--- config.mk ---
export PLATFORM = ihp-sg13g2
export DESIGN_NAME = rv32_wb_master_bridge
export DESIGN_NICKNAME = d
export VERILOG_FILES = /design/src/rtl/rv32_bus_pkg.sv /design/src/rtl/rv32_wb_watchdog.sv /design/src/rtl/rv32_wb_master_bridge.sv
export SDC_FILE = /design/constraint.sdc
export NUM_CORES = 1
export LEC_CHECK = 0
export BUFFER_PORTS_ARGS = -buffer_cell sg13g2_buf_2
export CAP_MARGIN = 20
export CORE_MARGIN = 20
export CORE_UTILIZATION = 54
export DETAILED_ROUTE_END_ITERATION = 8
export PLACE_DENSITY = 0.87
export SLEW_MARGIN = 20
export SYNTH_ARGS = -nofsm -noshare
export SYNTH_HDL_FRONTEND = slang
export SYNTH_HIERARCHICAL = 1
export SYNTH_SLANG_ARGS = --single-unit
--- constraint.sdc ---
create_clock -name clk_i -period 2.2 [get_ports clk_i]
set_clock_uncertainty 0.05 [all_clocks]
set_input_delay 0.11 -clock clk_i [delete_from_list [all_inputs] [get_ports clk_i]]
set_output_delay 0.11 -clock clk_i [all_outputs]
set_load 0.02 [all_outputs]
--- src/rtl/rv32_bus_pkg.sv ---
// Shared bus types for the RV32 peripheral bridge.
// Holds the Wishbone master FSM states and the read byte-select constant.
package rv32_bus_pkg;

    typedef enum logic [1:0] {
        WB_IDLE,
        WB_BUS,
        WB_RESP
    } wb_state_t;

    localparam logic [3:0] WB_SEL_WORD = 4'hF;

    // Reads fetch the whole word; writes use the core's enables as-is.
    function automatic logic [3:0] wb_sel(input logic [3:0] we);
        return (we == 4'b0000) ? WB_SEL_WORD : we;
    endfunction

endpackage

--- src/rtl/rv32_wb_watchdog.sv ---
// Bus-cycle watchdog: counts cycles spent waiting on the slave.
// Raises expired_o on the last allowed cycle so the master can give up.
module rv32_wb_watchdog #(
    parameter int TIMEOUT_CYCLES = 256
) (
    input  logic clk_i,
    input  logic rst_i,
    input  logic clear_i,
    input  logic run_i,
    output logic expired_o
);

    localparam int CW = $clog2(TIMEOUT_CYCLES) + 1;
    localparam logic [CW-1:0] LIMIT = CW'(TIMEOUT_CYCLES - 1);

    logic [CW-1:0] count;

    // Restart on each new bus cycle, saturate at the limit.
    always_ff @(posedge clk_i) begin
        if (rst_i || clear_i) begin
            count <= '0;
        end else if (run_i && (count != LIMIT)) begin
            count <= count + 1'b1;
        end
    end

    assign expired_o = run_i && (count == LIMIT);

endmodule

--- src/rtl/rv32_wb_master_bridge.sv ---
// Core peripheral access -> Wishbone B4 classic master cycle.
// Optional bus timeout is enabled by defining RV32_WB_TIMEOUT_EN.
module rv32_wb_master_bridge
    import rv32_bus_pkg::*;
#(
    parameter int TIMEOUT_CYCLES = 256,
    parameter int ADDR_W         = 32
) (
    input  logic              clk_i,
    input  logic              rst_i,
    input  logic              core_req_i,
    input  logic [3:0]        core_we_i,
    input  logic [ADDR_W-1:0] core_addr_i,
    input  logic [31:0]       core_wdata_i,
    output logic              core_stall_o,
    output logic [31:0]       core_rdata_o,
    output logic              core_valid_o,
    output logic              core_err_o,
    output logic              wb_cyc_o,
    output logic              wb_stb_o,
    output logic              wb_we_o,
    output logic [3:0]        wb_sel_o,
    output logic [ADDR_W-1:0] wb_adr_o,
    output logic [31:0]       wb_dat_o,
    input  logic [31:0]       wb_dat_i,
    input  logic              wb_ack_i,
    input  logic              wb_err_i
);

    if (TIMEOUT_CYCLES < 2) begin : g_timeout_range
        $error("TIMEOUT_CYCLES must be at least 2");
    end

    wb_state_t   state;
    wb_state_t   state_nxt;
    logic        err_flag;
    logic [31:0] rdata_q;
    logic        accept;
    logic        timeout;

    assign accept = (state == WB_IDLE) && core_req_i;

`ifdef RV32_WB_TIMEOUT_EN
    rv32_wb_watchdog #(
        .TIMEOUT_CYCLES(TIMEOUT_CYCLES)
    ) u_watchdog (
        .clk_i    (clk_i),
        .rst_i    (rst_i),
        .clear_i  (accept),
        .run_i    (state == WB_BUS),
        .expired_o(timeout)
    );
`else
    assign timeout = 1'b0;
`endif

    // State register.
    always_ff @(posedge clk_i) begin
        if (rst_i) begin
            state <= WB_IDLE;
        end else begin
            state <= state_nxt;
        end
    end

    // Next state and handshake outputs.
    always_comb begin
        state_nxt    = state;
        core_stall_o = 1'b0;
        core_valid_o = 1'b0;
        core_err_o   = 1'b0;
        wb_cyc_o     = 1'b0;
        unique case (state)
            WB_IDLE: begin
                core_stall_o = core_req_i;
                if (core_req_i) begin
                    state_nxt = WB_BUS;
                end
            end
            WB_BUS: begin
                wb_cyc_o     = 1'b1;
                core_stall_o = 1'b1;
                if (wb_err_i || wb_ack_i || timeout) begin
                    state_nxt = WB_RESP;
                end
            end
            WB_RESP: begin
                core_valid_o = 1'b1;
                core_err_o   = err_flag;
                state_nxt    = WB_IDLE;
            end
            default: state_nxt = WB_IDLE;
        endcase
    end

    assign wb_stb_o     = wb_cyc_o;
    assign core_rdata_o = rdata_q;

    // Latch the request on accept, capture the response on completion.
    always_ff @(posedge clk_i) begin
        if (rst_i) begin
            wb_adr_o <= '0;
            wb_dat_o <= '0;
            wb_sel_o <= '0;
            wb_we_o  <= 1'b0;
            rdata_q  <= '0;
            err_flag <= 1'b0;
        end else if (accept) begin
            wb_adr_o <= core_addr_i;
            wb_dat_o <= core_wdata_i;
            wb_sel_o <= wb_sel(core_we_i);
            wb_we_o  <= |core_we_i;
            err_flag <= 1'b0;
        end else if (state == WB_BUS) begin
            if (wb_err_i || timeout) begin
                rdata_q  <= '0;
                err_flag <= 1'b1;
            end else if (wb_ack_i) begin
                rdata_q  <= wb_dat_i;
                err_flag <= 1'b0;
            end
        end
    end

endmodule

==> impl_metrics.py <==
metrics = {
    "synthesis": {
        "yosys_warnings": 3,
        "netlist_instances": 488,
        "synth.area.top_cells": "dfrbpq_1 56%, a21oi_1 10%, o21ai_1 9.7%",
        "syn_avg_cell_area_um2": 18.5,
        "synthesis.area_um2": 9030,
        "yosys.area.top_type_share": 0.564,
        "synth_area_leader_cell": "dfrbpq_1",
        "synth-seq-area-share": 0.564,
        "yosys.cell_types.count": 26,
        "ys_ff_latch": 104,
    },
    "timing": {
        "drv_fanout": 1,
        "relSlewSlack": 0.897,
        "fin_ws_ns": 0.455,
        "setup_violations": 0,
        "tns_ns": 0,
        "finalHoldViolCount": 0,
        "worst_pin_slew_ns": 0.258,
        "fin_crit_sh": 0.793,
        "finalMaxSlewViolations": 0,
        "min_period_ns": 1.74,
        "fmax_ghz": 0.573,
        "rsz0062_at_grt": "false",
    },
    "detailed_routing": {
        "postRouteAntennaNets": 0,
        "first_pass_iters": 5,
        "metal3_length_um": 11300,
        "wl_per_cell_um": 29.2,
        "route.detailed.drc": 0,
        "routed.top_layer": "Metal4",
        "via_per_inst": 5.97,
        "wl_metal2_um": 14300,
        "num_vias": 5652,
        "wl_um": 27600,
        "first_iter_violations": 333,
        "wl_metal4_um": 1990,
    },
    "clocking": {
        "clk_latency_ns": 0.33,
        "htreeDepth": 4,
        "cts.sinks": 104,
        "clockRootBuffer": "buf_4",
        "cts_tree": "done",
        "clockBufferDepth": 2,
        "clkTransAtPathRegs_ns": 0.04,
        "cts_made_buffers": 17,
        "cts_resized": 0,
    },
    "final_layout": {
        "multi_input_area_um2": 2970,
        "diodes": 0,
        "final_cells": 947,
        "drive_above_1_share": 0.247,
        "final_util": 0.836,
        "synthToLayoutAreaGrowth_pct": 49.1,
        "register_area_um2": 5090,
        "num-fill-cells": 532,
        "nNetsFinal": 1046,
    },
    "power_and_ir_drop": {
        "power_density_nw_per_um2": 320,
        "power_mw": 4.31,
        "ir_worst_vdd_mv": 6.11,
        "leakagePower_nw": 292,
    },
    "placed_design": {
        "portBuffers": 210,
        "pre_cts_ws_ns": 0.832,
        "post-place-cells": 819,
        "dpl.hpwl_um": 18700,
        "routabilityCongestion": 0.595,
    },
    "worst_setup_path": {
        "end_kind": "flip-flop",
        "path_class": "flip-flop to flip-flop",
        "cp_max_fo": 8,
        "start_kind": "flip-flop",
        "critPathRequiredTime_ns": 2.37,
        "cp.arrival_ns": 1.91,
    },
    "outcome": {
        "outcome": "complete, but fails checks",
        "violations": "fanout limit",
    },
    "floorplanning": {
        "die_width_um": 169,
        "io-pin-count": 211,
        "die_h_um": 169,
        "start_util": 0.561,
        "dieArea_um2": 28700,
        "num_rows": 33,
        "nWellTaps": 0,
        "coreArea_um2": 16100,
    },
    "global_route": {
        "antenna_found_initial": 0,
        "grtUsageTotal": 0.127,
        "grt_pass1_wl_um": 40900,
        "grt_pass1_vias": 5558,
        "grt_max_degree": 17,
        "overflow": 0,
    },
    "worst_hold_path": {
        "hold_class": "primary input to flip-flop",
    },
    "flow_run": {
        "cap_violations": 0,
    },
}
-- critical path, cell delays in order, from the launching register on --
cell and delay [ns]:
dfrbpq_1 0.20, nand2b_2 0.17, buf_1 0.21, buf_1 0.22, buf_1 0.22, o21ai_1 0.11
a21oi_1 0.07, dlygate4sd3_1 0.37
-- synth_stat cells --
master	count
dfrbpq_1	104
nand3_1	64
a21oi_1	102
inv_2	1
inv_1	2
tiehi	1
a221oi_1	1
nand2_1	4
buf_16	3
nor2_1	1
buf_4	6
buf_1	26
and3_1	1
nor2b_1	1
nand4_1	32
o21ai_1	97
nor4_2	1
inv_16	1
nor3_1	6
nor4_1	4
nor2_2	1
buf_2	8
or2_1	1
and2_1	1
buf_8	18
nand2b_2	1
-- flip-flops by register name, indices dropped and copies added, names as in the netlist --
register / count
state: 2
wb_sel_o: 4
wb_adr_o: 32
wb_dat_o: 32
wb_we_o: 1
err_flag: 1
core_rdata_o: 32
-- where the power goes --
group	internal, mW	total [mW]	switching, mW
logic	0.258	0.584	0.326
clock network	0.560	1.03	0.466
registers	2.67	2.70	0.0367
total	3.48	4.31	0.829
-- final timing paths --
| kind | start | endpoint | slack (ns) | depth (start not counted) |
|---|---|---|---|---|
| setup reg to reg | state[1] | core_rdata_o[10] | 0.46 | 7 |
| hold / removal | core_we_i[2] | wb_sel_o[2] | 0.03 | 3 |
| setup / recovery | state[1] | core_rdata_o[10] | 0.46 | 7 |
| hold reg to reg | core_rdata_o[28] | core_rdata_o[28] | 0.26 | 2 |
-- layout make-up --
cell class | count | share of cell area
Sequential cell | 104 | 0.378
Timing Repair Buffer | 392 | 0.309
Multi-Input combinational cell | 318 | 0.220
Tie cell | 104 | 0.0560
Clock buffer | 17 | 0.0291
Inverter | 4 | 0.00391
Clock inverter | 8 | 0.00323
-- cells in the final DEF, fill, tap and decap left out, types with 16 or more instances in the layout --
| cell type | n |
|---|---|
| a21oi_1 | 102 |
| buf_2 | 212 |
| dfrbpq_1 | 104 |
| dlygate4sd3_1 | 103 |
| tiehi | 104 |
| buf_8 | 16 |
| nand3_1 | 64 |
| buf_1 | 77 |
| nand4_1 | 32 |
| o21ai_1 | 97 |
-- logic make-up (layout without fill, tap and decap cells) --
| family | count (synthesis) | in the layout | share of synthesized area |
|---|---|---|---|
| AO/OA/AOI/OAI | 200 | 200 | 0.201 |
| AND/OR/NAND/NOR | 118 | 118 | 0.127 |
| flip-flops | 104 | 104 | 0.564 |
| buffers and inverters | 65 | 421 | 0.106 |
| other | 1 | 104 | 0.000803 |
-- timing repair --
item,in CTS,in global routing
setup buffers,0,0
hold buffers,103,0
endpoints found under the hold margin,100,0
-- per-stage QoR --
stage	hold WS (ns)	cell area, um^2
after CTS	0.0129	13500
after global placement	0.227	11400
after detailed placement	0.232	11400
after global routing	0.0151	13500
after floorplan	0.169	9780
final	0.0349	13500
-- per-layer routing --
layer	GRT usage	up-vias
Metal1	-	2678
Metal2	0.343	2648
Metal3	0.179	326
Metal4	0.00738	0
Metal5	0	-
Power figures use the tool's default switching activity.
